## config.mk

```make
export PLATFORM = asap7
export DESIGN_NAME = siga_beat_serializer
export DESIGN_NICKNAME = d
export VERILOG_FILES = /design/src/rtl/siga_pkg.sv /design/src/rtl/siga_beat_serializer.sv
export SDC_FILE = /design/constraint.sdc
export NUM_CORES = 1
export LEC_CHECK = 0
export ABC_AREA = 1
export BUFFER_PORTS_ARGS = -buffer_cell BUFx2_ASAP7_75t_R
export CAP_MARGIN = 20
export CORE_UTILIZATION = 35
export CORNER = WC
export CTS_BUF_LIST = BUFx16f_ASAP7_75t_R
export DETAILED_ROUTE_END_ITERATION = 10
export PLACE_DENSITY_LB_ADDON = 0.25
export SETUP_SLACK_MARGIN = 20.0
export SYNTH_ARGS = -nofsm -noshare
export SYNTH_HDL_FRONTEND = slang
export SYNTH_SLANG_ARGS = --single-unit
export TNS_END_PERCENT = 1
```

## constraint.sdc

```tcl
# times in ps, capacitances in fF
create_clock -name clk -period 360 [get_ports clk]
set_clock_uncertainty 20 [all_clocks]
set_input_delay 18 -clock clk [delete_from_list [all_inputs] [get_ports clk]]
set_output_delay 18 -clock clk [all_outputs]
set_load 0.5 [all_outputs]
```

## src/rtl/siga_pkg.sv

```systemverilog
// siga_pkg: shared widths, state encoding and beat-count helpers for the SIG_NAMEA serializer
package siga_pkg;
  localparam int SIGA_W = 224;
  localparam int SIGA_HI_LSB = 128;
  localparam int SIGA_LO_MSB = 127;
  typedef enum logic {IDLE, SEND} siga_state_e;
  function automatic int nbeats(input int out_w);
    return SIGA_W / out_w;
  endfunction
  function automatic bit beat_w_ok(input int out_w);
    return out_w > 0 && out_w <= SIGA_W && (SIGA_W % out_w) == 0;
  endfunction
endpackage

```

## src/rtl/siga_beat_serializer.sv

```systemverilog
// siga_beat_serializer: splits each 224-bit SIG_NAMEA word into OUT_W-bit beats, LSB first; SIGA_BEAT_PARITY_EN adds out_par
module siga_beat_serializer
  import siga_pkg::*;
#(
  parameter int FOO = 8,
  parameter int OUT_W = 32
) (
  input  logic               clk,
  input  logic               rst,
  input  logic               in_valid,
  output logic               in_ready,
  input  logic [SIGA_W-1:0]  sig_namea,
  input  logic [FOO*4-2:0]   sig_nameb,
  output logic               out_valid,
  input  logic               out_ready,
  output logic [OUT_W-1:0]   out_data,
  output logic               out_first,
  output logic               out_last,
  output logic [FOO*4-2:0]   out_tag
`ifdef SIGA_BEAT_PARITY_EN
  ,
  output logic               out_par
`endif
);
  localparam int NBEATS = nbeats(OUT_W);
  localparam int IW = NBEATS > 1 ? $clog2(NBEATS) : 1;
  localparam logic [IW-1:0] LAST = IW'(NBEATS - 1);
  localparam logic S_IDLE = 1'(IDLE);
  localparam logic S_SEND = 1'(SEND);
  if (!beat_w_ok(OUT_W)) begin : g_bad_out_w
    $error("siga_beat_serializer: OUT_W must divide 224");
  end
  logic              state;
  logic [IW-1:0]     idx;
  logic [SIGA_W-1:0] shreg;
  logic              accept;
  logic              beat;
  logic              on_last;
  assign on_last   = idx == LAST;
  assign out_valid = state == S_SEND;
  assign in_ready  = state == S_IDLE || (on_last && out_ready);
  assign accept    = in_valid && in_ready;
  assign beat      = out_valid && out_ready;
  assign out_data  = shreg[OUT_W-1:0];
  assign out_first = out_valid && idx == '0;
  assign out_last  = out_valid && on_last;
  always_ff @(posedge clk) begin
    if (rst) begin
      state   <= S_IDLE;
      idx     <= '0;
      shreg   <= '0;
      out_tag <= '0;
    end else if (accept) begin
      state   <= S_SEND;
      idx     <= '0;
      shreg   <= sig_namea;
      out_tag <= sig_nameb;
    end else if (beat) begin
      state <= on_last ? S_IDLE : S_SEND;
      idx   <= on_last ? '0 : idx + IW'(1);
      shreg <= shreg >> OUT_W;
    end
  end
`ifdef SIGA_BEAT_PARITY_EN
  logic word_par;
  logic par_acc;
  assign out_par = ^out_data;
  always_ff @(posedge clk) begin
    if (rst) begin
      word_par <= 1'b0;
      par_acc  <= 1'b0;
    end else if (accept) begin
      word_par <= ^sig_namea;
      par_acc  <= 1'b0;
    end else if (beat) begin
      par_acc <= par_acc ^ out_par;
    end
  end
  // beat parities folded over the whole word must reproduce the captured word's parity
  always_ff @(posedge clk) begin
    if (!rst && beat && on_last)
      assert ((par_acc ^ out_par) == word_par) else $error("siga_beat_serializer: parity fold mismatch");
  end
`endif
endmodule

```

== After elaboration in Yosys (flattened, before gate mapping) ==
Index checks and enable logic that the tools add are counted.

* Register bits: 259
* Output and inout port bits: 67

* $add $sub $neg: 1
* Equality and inequality tests: 1
* Mux-type cells: 6
* Bitwise gates (word level): 1
* Reduce and logical (&&, ||, !) cells: 9

{| class="wikitable"
|+ Operator list
! operator !! number
|-
| 2-to-1 mux 224 bit || 2
|-
| logical AND 1 bit || 5
|-
| adder 3 x 1 -> 3 bit, second input constant || 1
|-
| == test 3 bit, second input constant || 1
|-
| zero test 3 bit || 1
|-
| 2-to-1 mux 1 bit || 3
|-
| 2-to-1 mux 3 bit || 1
|-
| nonzero test 2 bit || 1
|-
| OR reduction 2 bit || 1
|-
| logical OR 1 bit || 1
|-
| NOT 1 bit || 1
|}

== Longest topological paths before layout ==
Gate-level depths: netlist of run 1.

* Depth after elaboration: 5
* Depth in mapped cells: 8
* Depth with buffers taken out: 6

== Worst setup path before layout of run 1 ==
No wires, ideal clock.

* Path type: reg-to-reg
* From: register idx[1]
* To: register shreg[165]
* Data arrival time: 339.6 ps
* Data required time: 310.0 ps
* Path slack: -29.6 ps
* Cell stages (with the launch flop): 8
* Cell sequence: DFFHQNx1 NOR2x2 NAND3x1 AOI21x1 BUFx2 BUFx2 AOI21x1 AOI21x1

* Cells in the longest elaborated chain, start to end: 5

{| class="wikitable"
|+ RTL lines
! what !! RTL line !! RTL
|-
| from (decl) || siga_beat_serializer.sv:34 || <nowiki>logic [IW-1:0] idx;</nowiki>
|-
| from (signal assigned) || siga_beat_serializer.sv:60 || <nowiki>idx <= on_last ? '0 : idx + IW'(1);</nowiki>
|-
| == test 3 bit (*) || siga_beat_serializer.sv:39 || <nowiki>assign on_last = idx == LAST;</nowiki>
|-
| logical AND 1 bit (*) || siga_beat_serializer.sv:41 || <nowiki>assign in_ready = state == S_IDLE || (on_last && out_ready);</nowiki>
|-
| logical OR 1 bit (*) || siga_beat_serializer.sv:41 ||
|-
| logical AND 1 bit (*) || siga_beat_serializer.sv:42 || <nowiki>assign accept = in_valid && in_ready;</nowiki>
|-
| 2-to-1 mux 224 bit / nonzero test 2 bit (equally long branches) || - ||
|-
| to (signal assigned) || siga_beat_serializer.sv:56 || <nowiki>shreg <= sig_namea;</nowiki>
|-
| to (signal assigned) || siga_beat_serializer.sv:61 || <nowiki>shreg <= shreg >> OUT_W;</nowiki>
|-
| to (decl) || siga_beat_serializer.sv:35 || <nowiki>logic [SIGA_W-1:0] shreg;</nowiki>
|}

Mark *: on every way between the ends. The rest lies on a longest branch, timed or not.
A chain may end at the register's enable or synchronous reset.

== Worst setup path in the final report of run 1 ==
* From: register idx[2]
* To: register out_tag[8]

* Cells in the longest elaborated chain, start to end: 4

{| class="wikitable"
|+ RTL lines
! what !! RTL line !! RTL
|-
| == test 3 bit || siga_beat_serializer.sv:39 ||
|-
| logical AND 1 bit || siga_beat_serializer.sv:41 ||
|-
| logical OR 1 bit || siga_beat_serializer.sv:41 ||
|-
| logical AND 1 bit || siga_beat_serializer.sv:42 ||
|-
| to (signal assigned) || siga_beat_serializer.sv:57 || <nowiki>out_tag <= sig_nameb;</nowiki>
|-
| to (decl) || siga_beat_serializer.sv:19 || <nowiki>output logic [FOO*4-2:0] out_tag</nowiki>
|}

No other way between the ends.

==> results of run 1 <==
[cells by family (layout without fill, tap and decap cells)]
logic type | after synthesis | count (layout) | synth area share
xor gates and xnor gates | 2 | 2 | 0.001509
AOI/OAI and AO/OA | 869 | 869 | 0.4505
and+or+nand+nor | 106 | 106 | 0.04457
buffers and inverters | 443 | 1509 | 0.1483
DFF | 259 | 259 | 0.3552
[Yosys cell counts]
cell type,count
AOI21x1,451
DFFHQNx1,259
INVx1,257
OAI21x1,223
AO21x1,193
BUFx2,118
NAND2x1,95
BUFx12f,28
BUFx3,15
BUFx4f,11
BUFx6f,8
AND2x2,4
BUFx4,4
AND3x1,1
AND4x1,1
AOI211x1,1
INVx2,1
INVx5,1
NAND2x2,1
NAND3x1,1
NOR2x1,1
NOR2x2,1
OA21x2,1
OR3x1,1
XNOR2x2,1
XOR2x2,1
[power by group through the flow]
stage / Sequential [mW] / Clock [mW] / Combinational, mW
after CTS: 0.779 / 0.543 / 0.504
after floorplan: 0.795 / 0 / 0.357
after global placement: 0.799 / 0 / 0.428
after detailed placement: 0.800 / 0 / 0.430
after global routing: 0.782 / 0.563 / 0.590
final: 0.779 / 0.537 / 0.560
[repair_timing]
item                                    in CTS  in global routing
endpoints found under the setup margin     259                261
pin swaps                                    3                  3
resized for setup                           56                 29
cloned                                       2                  3
hold buffers                               432                334
setup buffers                                7                  0
endpoints found under the hold margin      255                255
[cell usage in the layout (no fill, tap or decap), drive strengths merged]
| cell type | synthesis | final |
|---|---|---|
| XNOR2 | 1 | 1 |
| DFFHQN | 259 | 259 |
| XOR2 | 1 | 1 |
| OR3 | 1 | 1 |
| AND3 | 1 | 1 |
| BUF | 184 | 1238 |
| AOI21 | 451 | 451 |
| AO21 | 193 | 193 |
| INV | 259 | 271 |
| OAI21 | 223 | 223 |
| AND4 | 1 | 1 |
| NAND2 | 96 | 96 |
| NAND3 | 1 | 1 |
| AOI211 | 1 | 1 |
| OA21 | 1 | 1 |
| AND2 | 4 | 4 |
| NOR2 | 2 | 2 |
[how the worst max path moves through the flow]
stage	from	end	slack [ps]	depth (start not counted)
2_1_floorplan	idx[1]	shreg[100]	-19	8
3_3_place_gp	idx[1]	shreg[15]	-29	7
3_5_place_dp	idx[2]	out_tag[15]	-38	7
4_1_cts	idx[2]	in_ready	-39	6
5_1_grt	idx[2]	out_tag[8]	-52	9
6_report	idx[2]	out_tag[8]	-38	9
[layout make-up]
type / instances / area [um^2] / area share
sequential: 259 / 75.52 / 0.2495
inverter: 259 / 11.49 / 0.03796
clock inverter: 12 / 0.8894 / 0.002938
tap: 180 / 5.249 / 0.01734
multi-input combinational: 977 / 105.8 / 0.3494
timing repair buffer: 1220 / 98.01 / 0.3238
clock buffer: 18 / 5.774 / 0.01907
[worst max-delay path, delay by kind of cell, from the launching register on]
family | cells | cell delay [ps]
AO/OA/AOI/OAI | 2 | 38
buffers and inverters | 4 | 147
flip-flops | 1 | 95
AND/OR/NAND/NOR | 3 | 61
[through the flow]
stage               power [mW]  hold WS, ps
floorplan                1.152        9.872
CTS                      1.827       -66.25
global route             1.935       0.7826
finish                   1.876       -4.462
detailed placement       1.230        39.07
global placement         1.228        38.61
[flip-flops by register name, indices dropped and copies added, names as in the netlist]
name / flops
shreg: 224
out_tag: 31
out_valid: 1
idx: 3
[layer usage]
| metal | global-route usage | share of wire | vias up |
|---|---|---|---|
| M3 | 0.1845 | 0.50 | 856 |
| M4 | 0.02710 | 0.073 | 195 |
| M7 | 0 | 0 | - |
| M1 | - | - | 7587 |
| M6 | 0 | 0 | 0 |
| M5 | 0.01798 | 0.033 | 0 |
| M2 | 0.2149 | 0.40 | 9979 |
==> metrics.md, run 1 <==
| Metric | Value |
|---|---|
| Synth Net Count | 1938 |
| Clock Tree Root | BUFx16f |
| NetSw | 573.8 uW |
| CP arrival | 452 ps |
| Worst slew pin tran | 217.9 ps |
| Clock buffer depth | 3 |
| Layout filler cell count | 2736 |
| Mapped Cells | 1679 |
| Part of the power in registers | 0.415 |
| Htree depth | 1 |
| Largest cells by area after synthesis | DFFHQNx1 36%, AOI21x1 25%, OAI21x1 12% |
| Row cnt | 90 |
| Final wirelength | 5991 um |
| CTS tree | done |
| Placed Area | 234.9 um^2 |
| Critical-path top delay cell | DFFHQNx1 |
| First-pass GRT wire length | 8465 um |
| Leak | 3492 nW |
| Drt first pass iters | 3 |
| Max-slew violations | 0 |
| Final WS setup | -37.88 ps |
| Peak VDD IR | 2.764 mV |
| RSZ-0062 raised after global routing | true |
| Final GP Congestion | 0.5531 |
| Yosys cell types | 26 |
| Post-DRT Antenna Nets | 0 |
| Slowest Stage Delay on Critical Path | 95 ps |
| Hold path startpoint | sig_namea[102] |
| Die area | 710.1 um^2 |
| WL M4 | 440 um |
| Die width | 26.65 um |
| Drc violations | 0 |
| Setup_tns | -7018 ps |
| Synth Cell Area | 212.6 um^2 |
| WL M2 | 2369 um |
| Initial Utilization | 0.3561 |
| Pre-CTS WS | -37.63 ps |
| Die Y | 26.65 um |
| Setup crit end kind | flip-flop |
| Largest net degree at the start of global routing | 67 |
| Top-area cell type share of the netlist area | 0.3552 |
| Fin crit share | 1.105 |
| Pwr per Cell Area | 6199 mW/mm^2 |
| Final hold violation count | 1 |
| CTS sink cnt | 259 |
| Worst relative slew slack | 0.3189 |
| Detailed placement HPWL | 4008 um |
| Sw Ratio | 0.3058 |
| GRT overflow | 0 |
| R2R cell count | 9 |
| Outcome | complete, but fails checks |
| Number of buffers created by CTS | 17 |
| Synth area leader | DFFHQNx1 |
| Sequential-to-total area share from yosys stat | 0.3552 |
| Fmax | 2.513 GHz |
| Setup violations, final | 261 |
| Finished Core Util | 0.5070 |
| Core ar. | 597.1 um^2 |
| Hold Path Stages | 5 |
| Avg Synthesized Cell Area | 0.1266 um^2 |
| Cell-internal power | 1.299 mW |
| Global Route Usage Sum | 0.09151 |
| Ant. Diodes | 0 |
| Max_cap viols | 0 |
| Clock latency on the worst-skew pair | 101 ps |
| Worst R2R End | out_tag[8] |
| Via/cell ratio | 6.365 |
| Number of global-route vias before repair | 16.54k |
| Worst Hold Class | primary input to flip-flop |
| CP Launch Type | flip-flop |
| Worst path cell trace | NOR2x2, BUFx6f, NAND3x2, AOI21x1, BUFx6f, BUFx12f, BUFx6f, NAND2x1, AOI21x1 |
| Clock-pin slew on the worst setup and hold paths | 22 ps |
| M3 wire length | 2982 um |
| Fin Hold WS | -4.462 ps |
| FF-to-FF setup slack | -38 ps |
| Failing checks | hold timing, setup timing |
| Syn-to-layout area delta | 42.36% |
| Share of layout cells above drive strength 1 | 0.4594 |
| Port bufs | 325 |
| Placed Cells | 2117 |
| Data required, critical path | 414 ps |
| YS warnings | 1 |
| Clock Power Share | 0.286 |
| Vias | 18.62k |
| Final instance area | 302.7 um^2 |
| CP Class | flip-flop to flip-flop |
| Tmin final | 397.9 ps |
| Hold path endpoint | shreg[102] |
| 1st-iter DRT viols | 207 |
| Combinational power share | 0.299 |
| Layout Nets | 2993 |
| CP Max Fanout | 12 |
| Reg2reg start | idx[2] |
| Final non-filler cell total | 2925 |
| Most frequent CP cell | BUFx6f |
| Wire length per cell | 2.048 um |
| Top-level port count | 326 |
| FF+latch count, synth | 259 |
Power figures use the tool's default switching activity.
==> run 2: changes to the inputs <==
--- a/config.mk
+++ b/config.mk
@@ -8,7 +8,7 @@
 export ABC_AREA = 1
 export BUFFER_PORTS_ARGS = -buffer_cell BUFx2_ASAP7_75t_R
 export CAP_MARGIN = 20
-export CORE_UTILIZATION = 35
+export CORE_UTILIZATION = 51
 export CORNER = WC
 export CTS_BUF_LIST = BUFx16f_ASAP7_75t_R
 export DETAILED_ROUTE_END_ITERATION = 10
==> run 2 against run 1 <==
The flow finishes with violations (setup timing). Utilization grew 22 points. Register-to-register slack lost 8 ps. Critical path depth shrank 1. Non-clock buffer count shrank 13. Combinational power is essentially flat. Critical endpoint is now shreg[144].
==> metrics.md, run 2 (same netlist as run 1, synthesis figures left out) <==
| Metric | Value |
|---|---|
| NetSw | 578.4 uW (+0.80%) |
| Leak | 3409 nW (-2.4%) |
| Clock-pin slew on the worst setup and hold paths | 23 ps (about the same) |
| Failing checks | setup timing |
| Peak VDD IR | 3.467 mV (+25%) |
| Slowest Stage Delay on Critical Path | 92 ps (-3 ps) |
| GRT overflow | 0 (unchanged) |
| R2R cell count | 8 (-1) |
| CTS sink cnt | 259 (unchanged) |
| Top-level port count | 326 (unchanged) |
| RSZ-0062 raised after global routing | true |
| Max_cap viols | 0 (unchanged) |
| Global Route Usage Sum | 0.1248 (+0.03334) |
| Cell-internal power | 1.279 mW (-1.5%) |
| Outcome | complete, but fails checks |
| Hold path endpoint | idx[2] |
| Clock buffer depth | 3 (unchanged) |
| Hold Path Stages | 5 (unchanged) |
| Number of global-route vias before repair | 16.73k (+1.2%) |
| Post-DRT Antenna Nets | 0 (unchanged) |
| Final WS setup | -45.96 ps (-8.080 ps) |
| Clock Power Share | 0.280 (-0.006) |
| Most common cell after layout, fill and taps aside | BUFx2 |
| Worst R2R End | shreg[144] |
| First-pass GRT wire length | 8288 um (-2.1%) |
| Drc violations | 0 (unchanged) |
| Setup crit end kind | flip-flop |
| Largest net degree at the start of global routing | 59 (-12%) |
| Combinational power share | 0.300 (about the same) |
| Die area | 502.6 um^2 (-29%) |
| Worst relative slew slack | 0.2094 (-0.1096) |
| Via/cell ratio | 6.745 (+6.0%) |
| Part of the power in registers | 0.420 (+0.005) |
| CP Launch Type | flip-flop |
| Row cnt | 75 (-17%) |
| Final wirelength | 6201 um (+3.5%) |
| Initial Utilization | 0.5158 (+0.1596) |
| Vias | 19.44k (+4.4%) |
| FF-to-FF setup slack | -46 ps (-8 ps) |
| Setup_tns | -8100 ps (-1082 ps) |
| CP arrival | 461 ps (+10 ps) |
| CP top delay family | buffers and inverters |
| Buffers & Inverters on Critical Path | 3 (-1) |
| Worst slew pin tran | 253.0 ps (+35.06 ps) |
| CTS tree | done |
| Finished Core Util | 0.7253 (+0.2184) |
| Wire length per cell | 2.152 um (+5.0%) |
| CP Class | flip-flop to flip-flop |
| Core ar. | 412.3 um^2 (-31%) |
| Reg2reg start | idx[2] |
| Final hold violation count | 0 (-1) |
| Die width | 22.42 um (-16%) |
| Syn-to-layout area delta | 40.64% |
| 1st-iter DRT viols | 314 (+52%) |
| Clock latency on the worst-skew pair | 100 ps (about the same) |
| Port bufs | 325 (unchanged) |
| Worst Hold Class | primary input to flip-flop |
| Tmin final | 406.0 ps (+8.080 ps) |
| Htree depth | 1 (unchanged) |
| Clock Tree Root | BUFx16f |
| Fin crit share | 1.128 (+0.02244) |
| Largest registers | shreg: 224 flops, out_tag: 31 flops, idx: 3 flops |
| Data required, critical path | 416 ps (+2 ps) |
| Most frequent CP cell | AOI21x1 |
| Share of layout cells above drive strength 1 | 0.4557 (-0.003671) |
| Drt first pass iters | 4 (+1) |
| Critical-path top delay cell | DFFHQNx1 |
| Final GP Congestion | 0.5728 (+3.6%) |
| Die Y | 22.42 um (-16%) |
| Worst path cell trace | NOR2x2, AND2x2, AOI21x1, BUFx6f, BUFx4f, BUFx12f, OAI21x1, AOI21x1 |
| Detailed placement HPWL | 3718 um (-7.2%) |
| Number of buffers created by CTS | 17 (unchanged) |
| Setup violations, final | 258 (-1.1%) |
| Ant. Diodes | 0 (unchanged) |
| Max reg flops | 224 (unchanged) |
| Sw Ratio | 0.3108 (+0.004963) |
| Fmax | 2.463 GHz (-2.0%) |
| Biggest register | shreg |
| Most frequent cells in the layout | 1113 x BUFx2, 451 x AOI21x1, 260 x INVx1, 259 x DFFHQNx1, 223 x OAI21x1 |
| Pwr per Cell Area | 6224 mW/mm^2 (+0.41%) |
| Max-slew violations | 0 (unchanged) |
| Layout Nets | 2980 (-0.43%) |
| Hold path startpoint | in_valid |
| CP Max Fanout | 17 (+5) |
## run 2: area by class of cell
cell class              instances  area (um^2)
fillers                      1770        113.2
multi-input cells             977        105.6
repair buffers               1207        95.25
flip-flops and latches        259        75.52
inverters                     259        11.52
clock buffers                  17        5.453
well taps                     150        4.374
clock inverters                13        1.327
## run 2: metal layers
metal	vias up	share of wire	track usage	routed length, um
M1	7562	-	-	-
M2	10261	0.33	0.2831	2071
M3	1353	0.53	0.2628	3257
M4	263	0.099	0.03103	614
M5	0	0.042	0.02863	258
M6	0	0	0	0
M7	-	0	0	0
## run 2: metrics by stage
step           setup WS, ps  power, mW  hold slack (ps)  cells  instance area, um^2
6_report             -45.96      1.861            2.362   2882                299.0
3_5_place_dp         -27.23      1.225            38.85   2080                233.5
5_1_grt              -59.69      1.907            4.616   2882                299.0
2_1_floorplan        -19.34      1.152            9.872   1679                213.8
4_1_cts              -46.64      1.797           -65.34   2539                273.3
3_3_place_gp         -24.15      1.222            38.16   2080                233.5
## run 2: power by group through the flow
stage / registers [mW] / clock network, mW / logic (mW)
global placement: 0.800 / 0 / 0.422
finish: 0.781 / 0.521 / 0.559
CTS: 0.780 / 0.523 / 0.495
floorplan: 0.795 / 0 / 0.357
global route: 0.784 / 0.541 / 0.583
detailed placement: 0.800 / 0 / 0.425
## run 2: worst max-delay path by stage
stage	from	to	slack, ps	depth (start not counted)
2_1_floorplan	idx[1]	shreg[100]	-19	8
3_3_place_gp	out_valid	shreg[27]	-24	7
3_5_place_dp	out_valid	shreg[26]	-27	7
4_1_cts	idx[2]	in_ready	-47	7
5_1_grt	idx[1]	in_ready	-60	7
6_report	idx[2]	shreg[144]	-46	8
## run 2: timing repair
item,in CTS,in global routing
endpoints found under the hold margin,255,255
hold buffers,424,342
setup buffers,5,1
endpoints found under the setup margin,259,261
gates resized for setup,38,9
pin swaps,1,0
## run 2: tightest hold or removal path, stage by stage
cell,delay (ps)
BUFx2,26
INVx6,15
AOI21x1,18
BUFx10,42
AOI211x1,20
==> run 3: changes to the inputs <==
--- a/config.mk
+++ b/config.mk
@@ -13,6 +13,7 @@
 export CTS_BUF_LIST = BUFx16f_ASAP7_75t_R
 export DETAILED_ROUTE_END_ITERATION = 10
 export PLACE_DENSITY_LB_ADDON = 0.25
+export REMOVE_ABC_BUFFERS = 1
 export SETUP_SLACK_MARGIN = 20.0
 export SYNTH_ARGS = -nofsm -noshare
 export SYNTH_HDL_FRONTEND = slang
==> run 3 against run 2 <==
The flow finishes with violations (hold timing, setup timing). Hold slack got worse by 2.5 ps. Clock power shrank 1%. Register-to-register slack better by 5 ps. Critical path depth is 1 higher. Flip-flop and latch count unchanged. Sequential power about the same. Die area unchanged. Utilization is 0.34 points higher. Maximum frequency is 1.3% higher. First-iteration DRC count grew 8.3%. Power decreased by 0.51%. Critical endpoint is now shreg[5]. Highest routed layer is now M7.
==> metrics.md, run 3 (same netlist as run 1, synthesis figures left out) <==
| Metric | Value |
|---|---|
| Most frequent CP cell | AOI21x1 |
| Most common cell after layout, fill and taps aside | BUFx2 |
| Number of buffers created by CTS | 16 (-1) |
| Peak VDD IR | 4.168 mV (+20%) |
| Largest registers | shreg: 224 flops, out_tag: 31 flops, idx: 3 flops |
| M3 wire length | 3080 um (-5.4%) |
| Leak | 3465 nW (+1.6%) |
| Htree depth | 1 (unchanged) |
| Worst relative slew slack | 0.4512 (+0.2419) |
| Number of global-route vias before repair | 16.68k (-0.32%) |
| Outcome | complete, but fails checks |
| Worst path cell trace | NOR2x2, BUFx2, NAND3x1, AOI21x1, BUFx6f, BUFx12f, BUFx12f, AOI21x1, AOI21x1 |
| Biggest register | shreg |
| Failing checks | hold timing, setup timing |
| Fin crit share | 1.113 (-0.01485) |
| Fin Hold WS | -0.1214 ps (-2.484 ps) |
| Max-slew violations | 0 (unchanged) |
| Clock latency on the worst-skew pair | 99 ps (about the same) |
| Final GP Congestion | 0.5495 (-4.1%) |
| Power, Total | 1.852 mW (-0.51%) |
| Syn-to-layout area delta | 41.29% |
| Largest net degree at the start of global routing | 59 (unchanged) |
| Global Route Usage Sum | 0.1137 (-0.01117) |
| Slowest Stage Delay on Critical Path | 93 ps (+2 ps) |
| Die area | 502.6 um^2 (unchanged) |
| WL M4 | 472 um (-23%) |
| Ant. Diodes | 0 (unchanged) |
| CTS sink cnt | 259 (unchanged) |
| Drt first pass iters | 4 (unchanged) |
| Initial Utilization | 0.5158 (unchanged) |
| Share of layout cells above drive strength 1 | 0.4575 (+0.001830) |
| Data required, critical path | 411 ps (-5 ps) |
| Layout Nets | 2983 (+0.10%) |
| Port bufs | 325 (unchanged) |
| Setup_tns | -7158 ps (+941.4 ps) |
| Critical-path top delay cell | DFFHQNx1 |
| Clock buffer depth | 3 (unchanged) |
| Setup violations, final | 260 (+0.78%) |
| Max_cap viols | 0 (unchanged) |
| Clock Tree Root | BUFx16f |
| WL M2 | 1866 um (-9.9%) |
| Row cnt | 75 (unchanged) |
| Pwr per Cell Area | 6164 mW/mm^2 (-0.97%) |
| First-pass GRT wire length | 7830 um (-5.5%) |
| Final hold violation count | 1 (+1) |
| Die Y | 22.42 um (unchanged) |
| Drc violations | 0 (unchanged) |
| Layout filler cell count | 1619 (-8.5%) |
| Worst Hold Class | primary input to flip-flop |
| Vias | 19.21k (-1.2%) |
| Final WS setup | -40.62 ps (+5.344 ps) |
| Setup crit end kind | flip-flop |
| Worst slew pin tran | 175.6 ps (-77.40 ps) |
| Top-level port count | 326 (unchanged) |
| Wire length per cell | 1.980 um (-8.0%) |
| Detailed placement HPWL | 3154 um (-15%) |
| CP Max Fanout | 16 (-1) |
| Core ar. | 412.3 um^2 (unchanged) |
| Die width | 22.42 um (unchanged) |
| Clock-pin slew on the worst setup and hold paths | 23 ps (about the same) |
| GRT overflow | 0 (unchanged) |
| Most frequent cells in the layout | 1112 x BUFx2, 451 x AOI21x1, 259 x DFFHQNx1, 256 x INVx1, 223 x OAI21x1 |
| 1st-iter DRT viols | 340 (+8.3%) |
| CP Class | flip-flop to flip-flop |
| CP Launch Type | flip-flop |
| Pre-CTS WS | -22.18 ps (+5.050 ps) |
| Tmin final | 400.6 ps (-5.344 ps) |
| Fmax | 2.496 GHz (+1.3%) |
| CTS tree | done |
| Max reg flops | 224 (unchanged) |
| Final wirelength | 5707 um (-8.0%) |
| CP arrival | 451 ps (-10 ps) |
| Via/cell ratio | 6.666 (-1.2%) |
| Post-DRT Antenna Nets | 0 (unchanged) |
| RSZ-0062 raised after global routing | true |
## run 3: cell count changes in the layout (fill, tap and decap cells not counted), sizes merged
cell and delta:
BUF +5, CKINVDC -2, INV -3
## run 3: worst paths after layout
| path | startpoint | to | slack (ps) | cells past startpoint |
|---|---|---|---|---|
| worst max-delay path | idx[1] | shreg[5] | -41 | 9 |
| worst min-delay path | sig_namea[190] | shreg[190] | -0.1 | 5 |
| worst max register to register | idx[1] | shreg[5] | -41 | 9 |
| worst min register to register | shreg[166] | shreg[134] | 63 | 3 |
## run 3: cell type report
class | instances | area (um^2) | share of cell area
flip-flops and latches | 259 | 75.52 | 0.2514
clock inverters | 8 | 0.4811 | 0.001602
inverters | 259 | 11.52 | 0.03834
well taps | 150 | 4.374 | 0.01456
clock buffers | 18 | 5.774 | 0.01922
repair buffers | 1211 | 97.10 | 0.3232
multi-input cells | 977 | 105.6 | 0.3516
## run 3: layer usage
metal,up-vias,GRT usage,share of wire
M7,-,0,0.00088
M6,4,0,0
M5,4,0.03150,0.049
M4,271,0.02243,0.083
M3,1189,0.2438,0.54
M2,10177,0.2530,0.33
M1,7565,-,-
## run 3: what timing repair did
action,in CTS,in global routing
pin swaps,1,1
setup buffers,5,2
endpoints found under the setup margin,259,260
hold buffers,422,345
hold endpoints to repair,255,255
gates cloned,0,5
resized for setup,34,43
## run 3: critical path, delay by kind of cell (launching register included)
family	cells	cell delay, ps
buffers and inverters	4	144
DFF	1	93
AOI/OAI and AO/OA	3	65
and+or+nand+nor	2	39
## run 3: report_power, final
| group | switching [mW] | internal [mW] |
|---|---|---|
| combinational | 0.288 | 0.269 |
| sequential | 0.0291 | 0.749 |
| clock | 0.240 | 0.274 |
| total | 0.557 | 1.29 |
## run 3: stage by stage
| stage | utilization | instance area [um^2] | std cells |
|---|---|---|---|
| 6_report | 0.7287 | 300.4 | 2882 |
| 5_1_grt | 0.7287 | 300.4 | 2882 |
| 4_1_cts | 0.6600 | 272.1 | 2530 |
| 3_5_place_dp | 0.5658 | 233.3 | 2077 |
| 3_3_place_gp | 0.5658 | 233.3 | 2077 |
| 2_1_floorplan | - | 192.5 | 1495 |
